The PDK used here is IHP SG13G2 with a modified .lib file: the timing, capacitance and power values were changed, while the .lef, .gds and wire RC files are unchanged. All results below are for the modified .lib, and differ from what the original PDK gives.

$ cat src/rtl/uart_cmd_parser.sv
// uart_cmd_parser: ASCII hex frames (W/R) to register bus, ASCII replies.
// Define UART_CMD_PARSER_ECHO_EN to echo accepted bytes before processing.
module uart_cmd_parser #(
  parameter int ADDR_W = 8,
  parameter int DATA_W = 8,
  parameter int TIMEOUT_CYCLES = 500_000
) (
  input  logic              clk,
  input  logic              resetn,
  input  logic [7:0]        rx_data,
  input  logic              rx_valid,
  output logic              rx_ready,
  output logic [7:0]        tx_data,
  output logic              tx_valid,
  input  logic              tx_ready,
  output logic [ADDR_W-1:0] reg_addr,
  output logic [DATA_W-1:0] reg_wdata,
  output logic              reg_wr_en,
  output logic              reg_rd_en,
  input  logic [DATA_W-1:0] reg_rdata,
  output logic              cmd_err
);

  localparam logic [7:0] CH_CR = 8'h0D;
  localparam logic [7:0] CH_LF = 8'h0A;
  localparam logic [7:0] CH_SP = 8'h20;
  localparam int CW = $clog2(TIMEOUT_CYCLES + 1);
  localparam logic [CW-1:0] TO_LAST = CW'(TIMEOUT_CYCLES - 1);

  typedef enum logic [3:0] {
    S_IDLE, S_ADDR_HI, S_ADDR_LO, S_DATA_HI, S_DATA_LO,
    S_WAIT_CR, S_DRAIN, S_EXEC, S_RD_WAIT, S_RESP
  } state_t;

  state_t            state_q;
  logic              op_wr_q;
  logic [7:0]        addr_tmp_q;
  logic [7:0]        data_tmp_q;
  logic [CW-1:0]     cnt_q;
  logic [7:0]        tx_data_q;
  logic              tx_valid_q;
  logic [7:0]        b1_q;
  logic [7:0]        b2_q;
  logic [1:0]        rem_q;
  logic [ADDR_W-1:0] reg_addr_q;
  logic [DATA_W-1:0] reg_wdata_q;
  logic              wr_q;
  logic              rd_q;
  logic              err_q;

  logic       rcv;
  logic       acc;
  logic       ign;
  logic       evt;
  logic       echo_pend;
  logic [7:0] evt_byte;
  logic [7:0] rd8;

  function automatic logic is_hex(input logic [7:0] b);
    return (b >= 8'h30 && b <= 8'h39) ||
           (b >= 8'h41 && b <= 8'h46) ||
           (b >= 8'h61 && b <= 8'h66);
  endfunction

  function automatic logic [3:0] hex_val(input logic [7:0] b);
    if (b <= 8'h39) return b[3:0];
    return b[3:0] + 4'd9;
  endfunction

  function automatic logic [7:0] hex_chr(input logic [3:0] n);
    if (n < 4'd10) return 8'h30 + {4'h0, n};
    return 8'h37 + {4'h0, n};
  endfunction

  function automatic logic is_w(input logic [7:0] b);
    return b == 8'h57 || b == 8'h77;
  endfunction

  function automatic logic is_r(input logic [7:0] b);
    return b == 8'h52 || b == 8'h72;
  endfunction

  // Receive-state decode, acceptance and which byte drives the FSM.
  always_comb begin
    rcv = state_q inside {S_IDLE, S_ADDR_HI, S_ADDR_LO,
                          S_DATA_HI, S_DATA_LO, S_WAIT_CR, S_DRAIN};
    rx_ready = rcv && !echo_pend;
    acc = rx_valid && rx_ready;
    ign = (rx_data == CH_LF) ||
          (state_q == S_IDLE &&
           (rx_data == CH_CR || rx_data == CH_SP));
`ifdef UART_CMD_PARSER_ECHO_EN
    evt = echo_pend && tx_ready;
    evt_byte = tx_data_q;
`else
    evt = acc && !ign;
    evt_byte = rx_data;
`endif
    rd8 = '0;
    rd8[DATA_W-1:0] = reg_rdata;
  end

`ifdef UART_CMD_PARSER_ECHO_EN
  logic echo_q;
  assign echo_pend = echo_q;

  // Echo holds the byte on tx; FSM consumes it on the echo handshake.
  always_ff @(posedge clk or negedge resetn) begin
    if (!resetn) echo_q <= 1'b0;
    else if (acc && !ign) echo_q <= 1'b1;
    else if (echo_q && tx_ready) echo_q <= 1'b0;
  end
`else
  assign echo_pend = 1'b0;
`endif

  // Main FSM: frame assembly, bus strobes, timeout and response queue.
  always_ff @(posedge clk or negedge resetn) begin
    if (!resetn) begin
      state_q     <= S_IDLE;
      op_wr_q     <= 1'b0;
      addr_tmp_q  <= '0;
      data_tmp_q  <= '0;
      cnt_q       <= '0;
      tx_data_q   <= '0;
      tx_valid_q  <= 1'b0;
      b1_q        <= '0;
      b2_q        <= '0;
      rem_q       <= '0;
      reg_addr_q  <= '0;
      reg_wdata_q <= '0;
      wr_q        <= 1'b0;
      rd_q        <= 1'b0;
      err_q       <= 1'b0;
    end else begin
      wr_q  <= 1'b0;
      rd_q  <= 1'b0;
      err_q <= 1'b0;
`ifdef UART_CMD_PARSER_ECHO_EN
      if (echo_pend && tx_ready) tx_valid_q <= 1'b0;
      if (acc && !ign) begin
        tx_valid_q <= 1'b1;
        tx_data_q  <= rx_data;
      end
`endif
      if (acc) begin
        cnt_q <= '0;
      end else if (rcv && state_q != S_IDLE && !echo_pend) begin
        if (cnt_q == TO_LAST) begin
          cnt_q   <= '0;
          state_q <= S_IDLE;
        end else begin
          cnt_q <= cnt_q + 1'b1;
        end
      end
      unique case (state_q)
        S_IDLE: if (evt) begin
          if (is_w(evt_byte) || is_r(evt_byte)) begin
            op_wr_q <= is_w(evt_byte);
            state_q <= S_ADDR_HI;
          end else begin
            state_q <= S_DRAIN;
          end
        end
        S_ADDR_HI: if (evt) begin
          if (is_hex(evt_byte)) begin
            addr_tmp_q[7:4] <= hex_val(evt_byte);
            state_q <= S_ADDR_LO;
          end else state_q <= S_DRAIN;
        end
        S_ADDR_LO: if (evt) begin
          if (is_hex(evt_byte)) begin
            addr_tmp_q[3:0] <= hex_val(evt_byte);
            state_q <= op_wr_q ? S_DATA_HI : S_WAIT_CR;
          end else state_q <= S_DRAIN;
        end
        S_DATA_HI: if (evt) begin
          if (is_hex(evt_byte)) begin
            data_tmp_q[7:4] <= hex_val(evt_byte);
            state_q <= S_DATA_LO;
          end else state_q <= S_DRAIN;
        end
        S_DATA_LO: if (evt) begin
          if (is_hex(evt_byte)) begin
            data_tmp_q[3:0] <= hex_val(evt_byte);
            state_q <= S_WAIT_CR;
          end else state_q <= S_DRAIN;
        end
        S_WAIT_CR: if (evt) begin
          if (evt_byte == CH_CR) begin
            reg_addr_q <= addr_tmp_q[ADDR_W-1:0];
            if (op_wr_q) begin
              reg_wdata_q <= data_tmp_q[DATA_W-1:0];
              wr_q <= 1'b1;
            end else begin
              rd_q <= 1'b1;
            end
            state_q <= S_EXEC;
          end else state_q <= S_DRAIN;
        end
        S_DRAIN: if (evt && evt_byte == CH_CR) begin
          err_q      <= 1'b1;
          tx_valid_q <= 1'b1;
          tx_data_q  <= 8'h45;
          b1_q       <= CH_CR;
          rem_q      <= 2'd1;
          state_q    <= S_RESP;
        end
        S_EXEC: begin
          if (op_wr_q) begin
            tx_valid_q <= 1'b1;
            tx_data_q  <= 8'h4B;
            b1_q       <= CH_CR;
            rem_q      <= 2'd1;
            state_q    <= S_RESP;
          end else begin
            state_q <= S_RD_WAIT;
          end
        end
        S_RD_WAIT: begin
          tx_valid_q <= 1'b1;
          tx_data_q  <= hex_chr(rd8[7:4]);
          b1_q       <= hex_chr(rd8[3:0]);
          b2_q       <= CH_CR;
          rem_q      <= 2'd2;
          state_q    <= S_RESP;
        end
        S_RESP: if (tx_ready) begin
          if (rem_q == 2'd0) begin
            tx_valid_q <= 1'b0;
            state_q    <= S_IDLE;
          end else begin
            tx_data_q <= b1_q;
            b1_q      <= b2_q;
            rem_q     <= rem_q - 2'd1;
          end
        end
        default: state_q <= S_IDLE;
      endcase
    end
  end

  assign tx_data   = tx_data_q;
  assign tx_valid  = tx_valid_q;
  assign reg_addr  = reg_addr_q;
  assign reg_wdata = reg_wdata_q;
  assign reg_wr_en = wr_q;
  assign reg_rd_en = rd_q;
  assign cmd_err   = err_q;

endmodule

$ cat config.mk
export PLATFORM = ihp-sg13g2
export DESIGN_NAME = uart_cmd_parser
export DESIGN_NICKNAME = d
export VERILOG_FILES = /design/src/rtl/uart_cmd_parser.sv
export SDC_FILE = /design/constraint.sdc
export NUM_CORES = 1
export LEC_CHECK = 0
export ABC_AREA = 1
export BUFFER_PORTS_ARGS = -buffer_cell sg13g2_buf_2
export CAP_MARGIN = 20
export CORE_MARGIN = 30
export CORE_UTILIZATION = 60
export CTS_CLUSTER_DIAMETER = 200
export DETAILED_ROUTE_END_ITERATION = 7
export LIB_FILES = /design/modified/sg13g2_stdcell_typ_1p20V_25C.lib
export PLACE_DENSITY = 0.84
export SYNTH_ARGS = -nofsm -noshare
export SYNTH_HDL_FRONTEND = slang
export SYNTH_SLANG_ARGS = --single-unit
$ cat constraint.sdc
create_clock -name clk -period 2.59 [get_ports clk]
set_input_delay 0.259 -clock clk [delete_from_list [all_inputs] [get_ports clk]]
set_output_delay 0.259 -clock clk [all_outputs]
set_load 0.01 [all_outputs]
$ cat ihp-sg13g2_excerpts/config.mk
# Some lines of ihp-sg13g2/config.mk
# A value set with ?= is a default, which the design's own settings replace.
export DONT_USE_CELLS += \
sg13g2_lgcp_1 \
sg13g2_sighold \
sg13g2_slgcp_1 \
sg13g2_dfrbp_2
export IO_PLACER_V ?= Metal2
export IO_PLACER_H ?= Metal3
export CORE_MARGIN ?= 17.5
export PLACE_DENSITY ?= 0.65
export MIN_ROUTING_LAYER    ?= Metal2
export MAX_ROUTING_LAYER    ?= Metal5
$ cat ihp-sg13g2_excerpts/tech.lef
# Some lines of ihp-sg13g2/lef/sg13g2_tech.lef
LAYER Metal2
  TYPE ROUTING ;
  DIRECTION VERTICAL ;
  PITCH 0.48 ;
  WIDTH 0.20 ;
END Metal2
LAYER Metal3
  TYPE ROUTING ;
  DIRECTION HORIZONTAL ;
  PITCH 0.42 ;
  WIDTH 0.20 ;
END Metal3
LAYER Metal4
  TYPE ROUTING ;
  DIRECTION VERTICAL ;
  PITCH 0.48 ;
  WIDTH 0.20 ;
END Metal4
LAYER Metal5
  TYPE ROUTING ;
  DIRECTION HORIZONTAL ;
  PITCH 0.42 ;
  WIDTH 0.20 ;
END Metal5
# Some lines of ihp-sg13g2/lef/sg13g2_stdcell.lef
SITE CoreSite
  CLASS CORE ;
  SIZE 0.48 BY 3.78 ;
END CoreSite
$ cat ihp-sg13g2_excerpts/setRC.tcl
# Some lines of ihp-sg13g2/setRC.tcl
# kohm/um and pF/um, for estimates until the routed wires are extracted.
set_layer_rc -layer Metal2 -resistance 2.53519E-03 -capacitance 1.69121E-04
set_layer_rc -layer Metal3 -resistance 1.54329E-03 -capacitance 1.82832E-04
set_layer_rc -layer Metal4 -resistance 6.31424E-04 -capacitance 1.66454E-04
set_layer_rc -layer Metal5 -resistance 6.84051E-04 -capacitance 8.57431E-05
set_wire_rc -signal -resistance 2.07259E-03 -capacitance 1.73072E-04
set_wire_rc -clock -resistance 2.48603E-03 -capacitance 1.44812E-04
$ cat ihp-sg13g2_excerpts/modified/cells.lib
/* modified .lib (not the original values) */
/* An excerpt, not the whole library; the values are the modified ones that the flow read. Cells:
   for some kinds of gate, the type with the most instances after synthesis of run 1. Some cells of
   the worst setup path after synthesis of run 1 are included. Some of that path's arcs have their
   delay table, with only the index points near the path's slews and loads. Further tables are
   examples, with their first few index points only. Everything else is left out. */
/* /design/modified/sg13g2_stdcell_typ_1p20V_25C.lib (modified) */
library (sg13g2_stdcell_typ_1p20V_25C) {
  delay_model : table_lookup;
  capacitive_load_unit (1,pf);
  leakage_power_unit : "1pW";
  time_unit : "1ns";
  voltage_unit : "1V";
  nom_voltage : 1.2;
  power_lut_template (POWER_7x7ds1) {
    variable_1 : input_transition_time;
    variable_2 : total_output_net_capacitance;
  }
  lu_table_template (TIMING_DELAY_7x7ds1) {
    variable_1 : input_net_transition;
    variable_2 : total_output_net_capacitance;
  }
  power_lut_template (passive_POWER_7x1ds1) {
    variable_1 : input_transition_time;
  }
  cell (sg13g2_a21oi_1) {
    area : 9.072;
    cell_leakage_power : 232.388;
    pin (Y) {
      direction : "output";
      function : "!((A1*A2)+B1)";
      timing () {
        related_pin : "A1";
        timing_sense : negative_unate;
        timing_type : combinational;
        cell_fall (TIMING_DELAY_7x7ds1) {
          index_1 ("0.0186, 0.0966, 0.174");
          index_2 ("0.001, 0.0234, 0.039");
          values ( \
            "0.0304051, 0.103393, 0.152693", \
            "0.0528471, 0.135741, 0.185486", \
            "0.0668871, 0.164192, 0.216704" \
          );
        }
      }
      internal_power () {
        related_pin : "B1";
        rise_power (POWER_7x7ds1) {
          index_1 ("0.0186, 0.0966, 0.174");
          index_2 ("0.001, 0.0234");
          values ( \
            "0.00255754, 0.00306783", \
            "0.00248975, 0.00278401", \
            "0.00266538, 0.00269671" \
          );
        }
      }
    }
    pin (A1) {
      direction : "input";
      capacitance : 0.00334545;
    }
    pin (A2) {
      direction : "input";
      capacitance : 0.00338493;
    }
    pin (B1) {
      direction : "input";
      capacitance : 0.0031949;
    }
  }
  cell (sg13g2_and2_1) {
    area : 9.072;
    cell_leakage_power : 173.389;
    pin (X) {
      direction : "output";
      function : "(A*B)";
      timing () {
        related_pin : "A";
        timing_sense : positive_unate;
        timing_type : combinational;
        cell_rise (TIMING_DELAY_7x7ds1) {
          index_1 ("0.0186, 0.0966, 0.174");
          index_2 ("0.001, 0.0234");
          values ( \
            "0.0490601, 0.0999607", \
            "0.0728805, 0.124501", \
            "0.0885121, 0.140744" \
          );
        }
      }
    }
    pin (A) {
      direction : "input";
      capacitance : 0.00231373;
    }
    pin (B) {
      direction : "input";
      capacitance : 0.00230787;
    }
  }
  cell (sg13g2_buf_1) {
    area : 7.2576;
    cell_leakage_power : 238.285;
    pin (X) {
      direction : "output";
      function : "A";
    }
    pin (A) {
      direction : "input";
      capacitance : 0.00205968;
    }
  }
  cell (sg13g2_buf_8) {
    area : 23.5872;
    pin (X) {
      direction : "output";
      function : "A";
      timing () {
        related_pin : "A";
        timing_sense : positive_unate;
        timing_type : combinational;
        cell_fall (TIMING_DELAY_7x7ds1) {
          index_1 ("0.0186, 0.0966, 0.174");
          index_2 ("0.001, 0.1872");
          values ( \
            "0.0762794, 0.155587", \
            "0.12124, 0.202011", \
            "0.151174, 0.234563" \
          );
        }
      }
    }
    pin (A) {
      direction : "input";
      capacitance : 0.00779486;
    }
  }
  cell (sg13g2_dfrbpq_1) {
    area : 48.9888;
    cell_leakage_power : 602.409;
    pin (Q) {
      direction : "output";
      function : "IQ";
      timing () {
        related_pin : "CLK";
        timing_sense : non_unate;
        timing_type : rising_edge;
        cell_fall (TIMING_DELAY_7x7ds1) {
          index_1 ("0.0186, 0.0966");
          index_2 ("0.001, 0.0234");
          values ( \
            "0.160456, 0.217483", \
            "0.19957, 0.256727" \
          );
        }
      }
    }
    pin (CLK) {
      direction : "input";
      capacitance : 0.00362828;
      internal_power () {
        rise_power (passive_POWER_7x1ds1) {
          index_1 ("0.0186, 0.0966, 0.174");
          values ( \
            "0.0218727, 0.0211078, 0.0211601" \
          );
        }
      }
    }
    pin (D) {
      direction : "input";
      capacitance : 0.0018597;
    }
    pin (RESET_B) {
      direction : "input";
      capacitance : 0.00666352;
    }
    ff (IQ,IQN) {
      clear : "RESET_B'";
      clocked_on : "CLK";
      next_state : "D";
    }
  }
  cell (sg13g2_inv_1) {
    area : 5.4432;
    cell_leakage_power : 117.186;
    pin (Y) {
      direction : "output";
      function : "!(A)";
      timing () {
        related_pin : "A";
        timing_sense : negative_unate;
        timing_type : combinational;
        cell_rise (TIMING_DELAY_7x7ds1) {
          index_1 ("0.0186, 0.0966");
          index_2 ("0.001, 0.0234");
          values ( \
            "0.0152179, 0.0628237", \
            "0.0294767, 0.0942605" \
          );
        }
      }
      internal_power () {
        related_pin : "A";
        rise_power (POWER_7x7ds1) {
          index_1 ("0.0186, 0.0966, 0.174");
          index_2 ("0.001, 0.0234");
          values ( \
            "0.00247494, 0.00318262", \
            "0.00247421, 0.00278869", \
            "0.00277328, 0.00269789" \
          );
        }
      }
    }
    pin (A) {
      direction : "input";
      capacitance : 0.00306817;
    }
  }
  cell (sg13g2_nand2_1) {
    area : 7.2576;
    cell_leakage_power : 135.68;
    pin (Y) {
      direction : "output";
      function : "!(A*B)";
    }
    pin (A) {
      direction : "input";
      capacitance : 0.00279935;
    }
    pin (B) {
      direction : "input";
      capacitance : 0.00288878;
    }
  }
  cell (sg13g2_nand3_1) {
    area : 9.072;
    pin (Y) {
      direction : "output";
      function : "!(A*B*C)";
      timing () {
        related_pin : "A";
        timing_sense : negative_unate;
        timing_type : combinational;
        cell_fall (TIMING_DELAY_7x7ds1) {
          index_1 ("0.0186, 0.0966");
          index_2 ("0.001, 0.0234");
          values ( \
            "0.0496404, 0.203675", \
            "0.0784453, 0.245302" \
          );
        }
      }
    }
    pin (A) {
      direction : "input";
      capacitance : 0.00279338;
    }
    pin (B) {
      direction : "input";
      capacitance : 0.00291921;
    }
    pin (C) {
      direction : "input";
      capacitance : 0.00288979;
    }
  }
  cell (sg13g2_nor2_1) {
    area : 7.2576;
    cell_leakage_power : 122.727;
    pin (Y) {
      direction : "output";
      function : "!(A+B)";
    }
    pin (A) {
      direction : "input";
      capacitance : 0.0040137;
    }
    pin (B) {
      direction : "input";
      capacitance : 0.00385316;
    }
  }
  cell (sg13g2_nor2_2) {
    area : 10.8864;
    pin (Y) {
      direction : "output";
      function : "!(A+B)";
      timing () {
        related_pin : "B";
        timing_sense : negative_unate;
        timing_type : combinational;
        cell_rise (TIMING_DELAY_7x7ds1) {
          index_1 ("0.0186, 0.0966, 0.174");
          index_2 ("0.001, 0.0234");
          values ( \
            "0.0350988, 0.112228", \
            "0.0582909, 0.150563", \
            "0.070225, 0.182623" \
          );
        }
      }
    }
    pin (A) {
      direction : "input";
      capacitance : 0.00766038;
    }
    pin (B) {
      direction : "input";
      capacitance : 0.0073977;
    }
  }
  cell (sg13g2_o21ai_1) {
    area : 9.072;
    cell_leakage_power : 182.362;
    pin (Y) {
      direction : "output";
      function : "!((A1+A2)*B1)";
      timing () {
        related_pin : "A1";
        timing_sense : negative_unate;
        timing_type : combinational;
        cell_rise (TIMING_DELAY_7x7ds1) {
          index_1 ("0.0186, 0.0966");
          index_2 ("0.001, 0.0234, 0.039");
          values ( \
            "0.070852, 0.237045, 0.350843", \
            "0.101069, 0.271394, 0.385492" \
          );
        }
      }
    }
    pin (A1) {
      direction : "input";
      capacitance : 0.00397843;
    }
    pin (A2) {
      direction : "input";
      capacitance : 0.00394191;
    }
    pin (B1) {
      direction : "input";
      capacitance : 0.00378736;
    }
  }
  cell (sg13g2_or2_1) {
    area : 9.072;
    cell_leakage_power : 145.917;
    pin (X) {
      direction : "output";
      function : "(A+B)";
      timing () {
        related_pin : "B";
        timing_sense : positive_unate;
        timing_type : combinational;
        cell_rise (TIMING_DELAY_7x7ds1) {
          index_1 ("0.0186, 0.0966");
          index_2 ("0.001, 0.0234, 0.039");
          values ( \
            "0.0422745, 0.095431, 0.130524", \
            "0.0699553, 0.123676, 0.158889" \
          );
        }
      }
    }
    pin (A) {
      direction : "input";
      capacitance : 0.00232062;
    }
    pin (B) {
      direction : "input";
      capacitance : 0.00215929;
    }
  }
  cell (sg13g2_tielo) {
    area : 7.2576;
    cell_leakage_power : 61.3189;
    pin (L_LO) {
      direction : "output";
      function : "0";
    }
  }
  cell (sg13g2_xnor2_1) {
    area : 14.5152;
    cell_leakage_power : 262.935;
    pin (Y) {
      direction : "output";
      function : "!(A^B)";
      timing () {
        related_pin : "A";
        timing_sense : non_unate;
        timing_type : combinational;
        cell_rise (TIMING_DELAY_7x7ds1) {
          index_1 ("0.0186, 0.0966");
          index_2 ("0.001, 0.0234, 0.039");
          values ( \
            "0.0440608, 0.150996, 0.223841", \
            "0.0663696, 0.177052, 0.250192" \
          );
        }
      }
    }
    pin (A) {
      direction : "input";
      capacitance : 0.00736454;
    }
    pin (B) {
      direction : "input";
      capacitance : 0.00666569;
    }
  }
}
(results with the modified .lib)
======== Word-level counts from Yosys, hierarchy flattened ========
Index checks and enable logic that the tools add are counted.
word-level totals
  register bits after elaboration ......... 79
  output and inout bits ................... 29
cells by class
  add/subtract/negate cells ............... 7
  magnitude comparators ................... 8
  equality and inequality tests ........... 22
  multiplexer cells ....................... 74
  reduce and logical (&&, ||, !) cells .... 31
operators by type and width
  cell                                                                    number
  8-bit 2-to-1 mux                                                        12
  4-bit 2-to-1 mux                                                        17
  8-bit case mux with 4 select lines                                      2
  19-bit 2-to-1 mux                                                       3
  4-bit case mux with 10 select lines                                     1
  8-bit by 7-bit equality test with 1-bit output (second input constant)  4
  6-bit by 4-bit adder with 7-bit output (first input constant)           4
  1-bit 2-to-1 mux                                                        27
  19-bit by 1-bit adder with 19-bit output (second input constant)        1
  19-bit equality test (second input constant)                            1
  3-bit AND reduction                                                     6
  4-bit by 3-bit equality test with 1-bit output (second input constant)  4
  8-bit by 4-bit equality test with 1-bit output (second input constant)  2
  8-bit by 7-bit >= comparator with 1-bit output (second input constant)  2
  8-bit by 7-bit <= comparator with 1-bit output (second input constant)  2
  2-bit 2-to-1 mux                                                        6
  3-bit 2-to-1 mux                                                        4
  5-bit AND reduction                                                     2
  4-bit by 2-bit equality test with 1-bit output (second input constant)  2
  4-bit equality test (second input constant)                             2
  8-bit by 6-bit equality test with 1-bit output (second input constant)  1
  8-bit by 6-bit >= comparator with 1-bit output (second input constant)  1
  8-bit by 6-bit <= comparator with 1-bit output (second input constant)  1
  1-bit logical AND                                                       8
  16 further kinds                                                        27

======== Logic depth before layout (Yosys ltp) ========
Gate-level depths: netlist of run 1.
  depth in word-level cells ............... 9
  gate-level depth with buffers ........... 14
  gate-level depth less buffers ........... 11

======== Worst setup path after synthesis of run 1 ========
OpenSTA, ideal clock, no wires.
  path type ............................... register -> register
  start ................................... register state_q[2]
  end ..................................... register reg_addr_q[0], in the netlist reg_addr[0]
  library setup time ...................... 0.125 ns
  arrival ................................. 1.315 ns
  required time ........................... 2.465 ns
  slack ................................... 1.150 ns
  stages on the path, launching flop included .. 15
  clock period less this slack ............ 1.440 ns
  path through ............................ dfrbpq_1 -> buf_8 -> nor2_2 -> nand3_1 -> buf_2 -> and3_1 -> buf_2 -> a21oi_1 -> or2_1 -> buf_8 -> and2_1 -> buf_4 -> and2_1 -> buf_8 -> a21oi_1
between the ends
  cells in the longest elaborated chain, start to end .. 6
  elaborated cells on any way between the ends .. 14
  classes of those cells .................. 6 x eq/ne; 8 x reduce/logical
ends and longest elaborated chain
  item                                                        line  source
  start: declaration                                          35    state_t state_q;
  start signal: assignment                                    174   state_q <= op_wr_q ? S_DATA_HI : S_WAIT_CR;
  branches (longest 5 deep; another with 7-bit nonzero test)  -
  3-bit AND reduction (no source line) *                      -
  end signal: assignment                                      191   reg_addr_q <= addr_tmp_q[ADDR_W-1:0];
  end: declaration                                            45    logic [ADDR_W-1:0] reg_addr_q;
Mark *: on every way between the ends.
A chain may end at the register's enable or synchronous reset.

======== Worst setup path in the final report of run 1 ========
  start ................................... register state_q[2]
  end ..................................... register tx_data_q[2], in the netlist tx_data[2]
between the ends
  cells in the longest elaborated chain, start to end .. 8
  elaborated cells on any way between the ends .. 24
  classes of those cells .................. 13 x eq/ne; 1 x mux; 10 x reduce/logical
ends and longest elaborated chain
  item                                                        line  source
  branches (longest 8 deep; another with 7-bit nonzero test)  -
  end signal: assignment                                      222   tx_data_q <= hex_chr(rd8[7:4]);
  end signal: assignment                                      233   tx_data_q <= b1_q;
  end: declaration                                            40    logic [7:0] tx_data_q;
Several ways; the timed one is not identified.

======== Use of the excerpt's cells after synthesis of run 1 ========
instances and area
  cell type                      number  total area (um^2)
  a21oi_1                        116     1052.4
  inv_1                          102     555.2
  dfrbpq_1                       76      3723.1
  nor2_1                         44      319.3
  nand2_1                        32      232.2
  and2_1                         22      199.6
  nand3_1                        12      108.9
  buf_1                          10      72.6
  o21ai_1                        8       72.6
  buf_8                          6       141.5
  xnor2_1                        4       58.1
  nor2_2                         3       32.7
  or2_1                          3       27.2
  tielo                          1       7.3
  types not in the excerpt (15)  87      1015.9
  all cells                      526     7618.5

======== Slew, load and delay along the worst setup path after synthesis of run 1 ========
OpenSTA, ideal clock, no wires.
launch
  path type ............................... register -> register
  clock arrival at the launching flip-flop .. 0.0000 ns
arc by arc
  cell type  timing arc  edge in and out  slew at the input (ns)  fanout  output load (pF)  cell delay (ns)  arrival at the output (ns)
  dfrbpq_1   CLK->Q      rise->fall       0.0000                  1       0.0077            0.1681           0.1681
  buf_8      A->X        fall->fall       0.0350                  5       0.0242            0.0956           0.2637
  nor2_2     B->Y        fall->rise       0.0305                  4       0.0117            0.0766           0.3403
  nand3_1    A->Y        rise->fall       0.0792                  1       0.0023            0.0818           0.4222
  buf_2      A->X        fall->fall       0.0624                  5       0.0143            0.1204           0.5426
  and3_1     A->X        fall->fall       0.0439                  1       0.0023            0.0555           0.5981
  buf_2      A->X        fall->fall       0.0164                  4       0.0124            0.0912           0.6893
  a21oi_1    A2->Y       fall->rise       0.0390                  3       0.0087            0.0832           0.7725
  or2_1      B->X        rise->rise       0.0781                  1       0.0079            0.0800           0.8524
  buf_8      A->X        rise->rise       0.0357                  5       0.0153            0.0844           0.9369
  and2_1     A->X        rise->rise       0.0267                  1       0.0035            0.0572           0.9941
  buf_4      A->X        rise->rise       0.0248                  9       0.0288            0.1172           1.1114
  and2_1     A->X        rise->rise       0.0554                  1       0.0079            0.0761           1.1875
  buf_8      A->X        rise->rise       0.0360                  8       0.0265            0.0899           1.2774
  a21oi_1    A1->Y       rise->fall       0.0332                  1       0.0019            0.0375           1.3150
end of the path
  arrival ................................. 1.3150 ns
  required time ........................... 2.4650 ns
  slack ................................... 1.1500 ns

(results with the modified .lib)
==> results.cfg, run 1 <==
[clock_network]
cts_resized = 0
hold_buffers = 0
htreeDepth = 4
clk_pin_slew_ns = 0.04
cts-root-buf = buf_4
cts_tree = built
clkSinkCount = 76
clk_latency_ns = 0.42
cts_inserted_buffers = 17
cts_setup_buffers = 0
cts_buffer_depth = 2

[global_routing]
grt.total_usage_pct = 6.62
grt_pass1_vias = 3662
grt_max_degree = 17
grt_overflow = 0
grt_pass1_wl_um = 22400
antenna_found_initial = 0

[timing]
finClkSkew_ns = 0.0116
setup_viol = 0
hold_slack_ns = 0.0939
finalCritPeriodShare_pct = 66.9
setup_tns_ns = 0
tightest_slew_ns = 0.372
fmax_mhz = 577
rsz0062_at_grt = false
relSlewSlack_pct = 85.2
post-route-min-period_ns = 1.73
hold_viol = 0
drv_slew = 0
drv_fanout = 1

[cells_and_area]
nets = 614
regArea_sq_mm = 0.00372
area_growth_pct = 9.93
nFillCells = 607
multi_input_area_sq_mm = 0.00302
final_util_pct = 68.0
final_layout_size_suffix_gt1_share_pct = 14.1
final_cell_area_sq_mm = 0.00838
diodes = 0

[synthesis]
yosys.area.top_type = dfrbpq_1
yosysMostFrequentCell = a21oi_1
synth_xor_xnor_area_share_pct = 0.762
ys_types = 29
yosys.area_share.simple_pct = 19.8
syn_area_per_cell_sq_um = 14.5
synth_common_cells = 116 x a21oi_1, 102 x inv_1, 76 x dfrbpq_1
yosys_warnings = 1
synth_area_leaders = dfrbpq_1 49%, a21oi_1 14%, inv_1 7.3%, nor2_1 4.2%, nand2_1 3.0%
synth_top_area_share_pct = 48.9
muxShareOfSynthArea_pct = 0
ys_seq_area_share_pct = 48.9
ys_ff_latch = 76
synthCells = 526
synth-compound-area-share_pct = 19.0
synth_fp_nets = 546
synthFlopType = dfrbpq_1
syn-cell-area_sq_mm = 0.00762
synth_comb_area_leader = simple AND/OR/NAND/NOR gates

[drt]
vias_per_cell = 6.31
routed_wl_um = 14100
num_vias = 3762
wl_per_cell_um = 23.7
initialDrtViolationCount = 189
drc = 0
first_pass_iters = 5
ant_nets = 0

[flow_run]
cap_violations = 0

[power_and_ir_drop]
power_frac_seq_pct = 68.7
p_leak_uw = 0.368
power.switching_uw = 928
swShare_pct = 16.8
power_per_cell_area_mw_per_mm2 = 661
p_comb_share_pct = 15.1
power.internal_uw = 4610
clock_power_share_pct = 16.2
vdd_drop_max_v = 0.00724

[die]
row_count = 29
ios = 49
core_sq_mm = 0.0123
taps = 0
dieArea_sq_mm = 0.0298
die_y_um = 173
die_w_um = 173
start_util_pct = 61.9

[setup_path]
path_class = flip-flop to flip-flop
r2r_end = tx_data[2]
critPathCaptureType = flip-flop
critPathTopFamily = simple AND/OR/NAND/NOR gates
cp-start-kind = flip-flop
crit_chain = inv_1, nor2_1, inv_1, nor3_1, nor3_1, a21oi_2, buf_1, and2_1, buf_1, a21oi_1
worst_ep_required_time_ns = 2.87
r2r_cells = 10
path_max_fanout = 7
rrSetupSlack_ns = 0.86
startpoint = state_q[2]
rr_startpoint = state_q[2]
cp_slowest_stage_delay_ns = 0.28
path_buf_inv = 4
cpMaxStageDelayCell = nor3_1
critPathCapture = tx_data[2]
cp.arrival_ns = 2.01
crit_cells = 10

[place]
port_buffers = 47
finalWeightedCongestion = 0.498
postPlaceCellArea_sq_mm = 0.00793
dpl.hpwl_um = 11200

[run_status]
violations = fanout limit
status = finished, violations left

[worst_hold_path]
hp-class = input port to flip-flop
[state kept, by name, summed over array words and instances, names as in the netlist, 2 cells and up]
name / count
addr_tmp_q: 8
b1_q: 6
cnt_q: 19
data_tmp_q: 8
reg_addr: 8
reg_wdata: 8
rem_q: 2
state_q: 4
tx_data: 7
[power groups by stage]
stage | registers (uW) | clock network [uW] | logic (uW)
2_1_floorplan | 3820 | 0 | 726
3_3_place_gp | 3840 | 0 | 802
3_5_place_dp | 3850 | 0 | 828
4_1_cts | 3800 | 910 | 834
5_1_grt | 3820 | 950 | 926
6_report | 3800 | 897 | 835
[logic make-up (layout without fill, tap and decap cells)]
logic type / Yosys count / in the layout
AND/OR/NAND/NOR: 170 / 170
AO/OA/AOI/OAI: 148 / 148
buffers and inverters: 127 / 197
flip-flops: 76 / 76
XOR/XNOR: 4 / 4
other: 1 / 1
[cell usage in the layout, fill, tap and decap left out, drive strengths merged]
cell / netlist / final
nor3: 23 / 23
a21o: 3 / 3
nand2b: 3 / 3
o21ai: 8 / 8
nor2: 47 / 47
nor2b: 4 / 4
nand2: 35 / 35
and3: 17 / 17
inv: 103 / 103
a221oi: 9 / 9
dfrbpq: 76 / 76
nand3: 12 / 12
and2: 22 / 22
tielo: 1 / 1
xnor2: 4 / 4
buf: 24 / 94
a21oi: 123 / 123
or2: 3 / 3
a22oi: 5 / 5
and4: 4 / 4
[cell type report]
class,instances,area share [%]
tie,1,0.0867
multi-input combinational,322,36.0
clock buffer,21,5.37
timing repair buffer,73,7.34
inverter,103,6.72
sequential,76,44.5
[worst min-delay path by stage]
stage	start	endpoint	slack, ns	depth (start not counted)
after floorplan	b1_q[0]	b1_q[0]	0.25	2
after CTS	rx_valid	cnt_q[4]	0.08	2
after global routing	rx_valid	cnt_q[4]	0.06	2
after global placement	reg_addr[5]	reg_addr[5]	0.26	2
after detailed placement	reg_wdata[2]	reg_wdata[2]	0.27	2
final	rx_valid	cnt_q[4]	0.09	2
[through the flow]
step	setup WS (ns)	instances	total power [uW]
after detailed placement	0.824	575	4670
after CTS	0.872	596	5550
final	0.858	596	5540
after global placement	0.904	575	4640
after floorplan	1.15	526	4550
after global routing	0.707	596	5690
[layer usage]
metal   wire (um)  track usage (%)  vias to the layer above  part of all wire [%]
Metal5          0                0                        -                     0
Metal4        577           0.0614                        0                   4.1
Metal3       5700             9.30                      139                    40
Metal2       7850             18.2                     1709                    56
Metal1          -                -                     1914                     -
(Power assumes the default switching activity.)
==> run 2: changes to the inputs <==
--- a/config.mk
+++ b/config.mk
@@ -9,11 +9,11 @@
 export BUFFER_PORTS_ARGS = -buffer_cell sg13g2_buf_2
 export CAP_MARGIN = 20
 export CORE_MARGIN = 30
-export CORE_UTILIZATION = 60
+export CORE_UTILIZATION = 59
 export CTS_CLUSTER_DIAMETER = 200
 export DETAILED_ROUTE_END_ITERATION = 7
 export LIB_FILES = /design/modified/sg13g2_stdcell_typ_1p20V_25C.lib
-export PLACE_DENSITY = 0.84
+export PLACE_DENSITY = 0.83
 export SYNTH_ARGS = -nofsm -noshare
 export SYNTH_HDL_FRONTEND = slang
 export SYNTH_SLANG_ARGS = --single-unit
==> constraint.sdc (replaced) <==
create_clock -name clk -period 1.6 [get_ports clk]
set_input_delay 0.16 -clock clk [delete_from_list [all_inputs] [get_ports clk]]
set_output_delay 0.16 -clock clk [all_outputs]
set_load 0.01 [all_outputs]
(results with the modified .lib)
==> run 2 against run 1 <==
Effect of this change: the run still ends with fanout limit unresolved; design area grew 2.7%; clock power grew 63%; via count shrank 0.72%; hold slack lost 0.055 ns; register-to-register slack lost 0.78 ns.
==> results.cfg, run 2 (synthesis gave the netlist of run 1 again) <==
[global_routing]
grt_max_degree = 17
grt_overflow = 0
grt_pass1_wl_um = 22900
antenna_found_initial = 0
grt.total_usage_pct = 6.40
grt_pass1_vias = 3683

[timing]
tightest_slew_ns = 0.303
finalCritPeriodShare_pct = 95.2
drv_fanout = 1
drv_slew = 0
post-route-min-period_ns = 1.52
fin_ws_ns = 0.0772
relSlewSlack_pct = 87.9
setup_viol = 0
finClkSkew_ns = 0.00480
hold_viol = 0
fmax_mhz = 657

[power_and_ir_drop]
power_per_cell_area_mw_per_mm2 = 1050
vdd_drop_max_v = 0.0142
p_leak_uw = 0.375
fin_total_pwr_uw = 9040

[drt]
wl_per_cell_um = 23.3
vias_per_cell = 6.05
routed_wl_um = 14400
num_vias = 3735
ant_nets = 0
drc = 0
initialDrtViolationCount = 202
first_pass_iters = 4

[place]
finalWeightedCongestion = 0.509
dpl.hpwl_um = 11400
port_buffers = 47
dpl.cell_count = 587
dp_slack_ns = 0.0778

[setup_path]
critPathTopFamily = simple AND/OR/NAND/NOR gates
cp.arrival_ns = 1.80
cpMaxStageDelayCell = dfrbpq_1
path_buf_inv = 3
crit_cells = 10
path_class = flip-flop to flip-flop
crit_chain = nor2_2, nand3_1, inv_1, a21oi_2, buf_1, or2_1, and2_1, buf_1, a21oi_1, a21oi_1
critPathCaptureType = flip-flop
cp-start-kind = flip-flop
cp_slowest_stage_delay_ns = 0.25
r2r_cells = 10
worst_ep_required_time_ns = 1.87
path_max_fanout = 7

[run_status]
violations = fanout limit
status = finished, violations left

[clock_network]
cts-root-buf = buf_4
clkSinkCount = 76
clk_latency_ns = 0.40
cts_tree = built
clk_pin_slew_ns = 0.05
cts_inserted_buffers = 17
cts_buffer_depth = 2
htreeDepth = 4

[cells_and_area]
final_common_cell = a21oi_1
layout.cells.non_filler = 617
area_growth_pct = 12.9
top_register = cnt_q
mostFrequentLayoutCells = 116 x a21oi_1, 102 x inv_1, 76 x dfrbpq_1, 54 x buf_2, 44 x nor2_1
nets = 635
largest_register_ffs = 19
diodes = 0
final_layout_size_suffix_gt1_share_pct = 15.2

[flow_run]
cap_violations = 0

[worst_hold_path]
min_delay_path_depth = 4
hp-class = input port to flip-flop

[die]
taps = 0
die_y_um = 174
die_w_um = 174
ios = 49
start_util_pct = 61.4
core_sq_mm = 0.0124
row_count = 29
dieArea_sq_mm = 0.0301
run 2: worst reg2reg max path, delay by kind of cell, from the launching register on:
family / cells / stage delay (ns)
compound gates: 3 / 0.20
flops: 1 / 0.25
buf+inv: 3 / 0.37
simple gates: 4 / 0.60
run 2: layer usage:
layer	vias to the layer above	wire length [um]	GRT usage, %
Metal3	129	6010	9.69
Metal1	1957	-	-
Metal5	-	11	0
Metal4	2	732	0.116
Metal2	1647	7630	16.6
run 2: metrics by stage:
step                      hold WS, ns  TNS (ns)  area, sq um  util [%]
final                          0.0386         0         8600      69.2
after global routing           0.0166  -0.00953         8600      69.2
after CTS                     0.00812         0         8520      68.6
after detailed placement        0.263         0         8040      64.7
after global placement          0.262         0         8040      64.7
after floorplan                 0.255         0         7620         -
run 2: final timing paths:
path / start / endpoint / slack [ns]
max reg2reg: state_q[2] / reg_addr[4] / 0.08
max: state_q[2] / reg_addr[4] / 0.08
min reg2reg: reg_wdata[1] / reg_wdata[1] / 0.28
min: reg_rdata[2] / b1_q[3] / 0.04
max in group asynchronous: resetn / reg_wdata[0] / 0.60
min in group asynchronous: resetn / reg_addr[1] / 0.46
run 2: timing repair:
| item | CTS | global route |
|---|---|---|
| endpoints found under the setup margin | 0 | 13 |
| hold buffers | 2 | 1 |
| setup buffers | 0 | 6 |
| gates resized for setup | 0 | 4 |
| endpoints found under the hold margin | 6 | 2 |
run 2: power by group:
| part | internal, uW | switching [uW] |
|---|---|---|
| registers | 6020 | 132 |
| logic | 597 | 839 |
| clock network | 897 | 558 |
| total | 7510 | 1530 |
run 2: cell type report:
type	instances	area (sq um)
Fill cell	581	3820
Clock buffer	21	450
Multi-Input combinational cell	322	3020
Tie cell	1	7.26
Timing Repair Buffer	94	838
Sequential cell	76	3720
Inverter	103	562
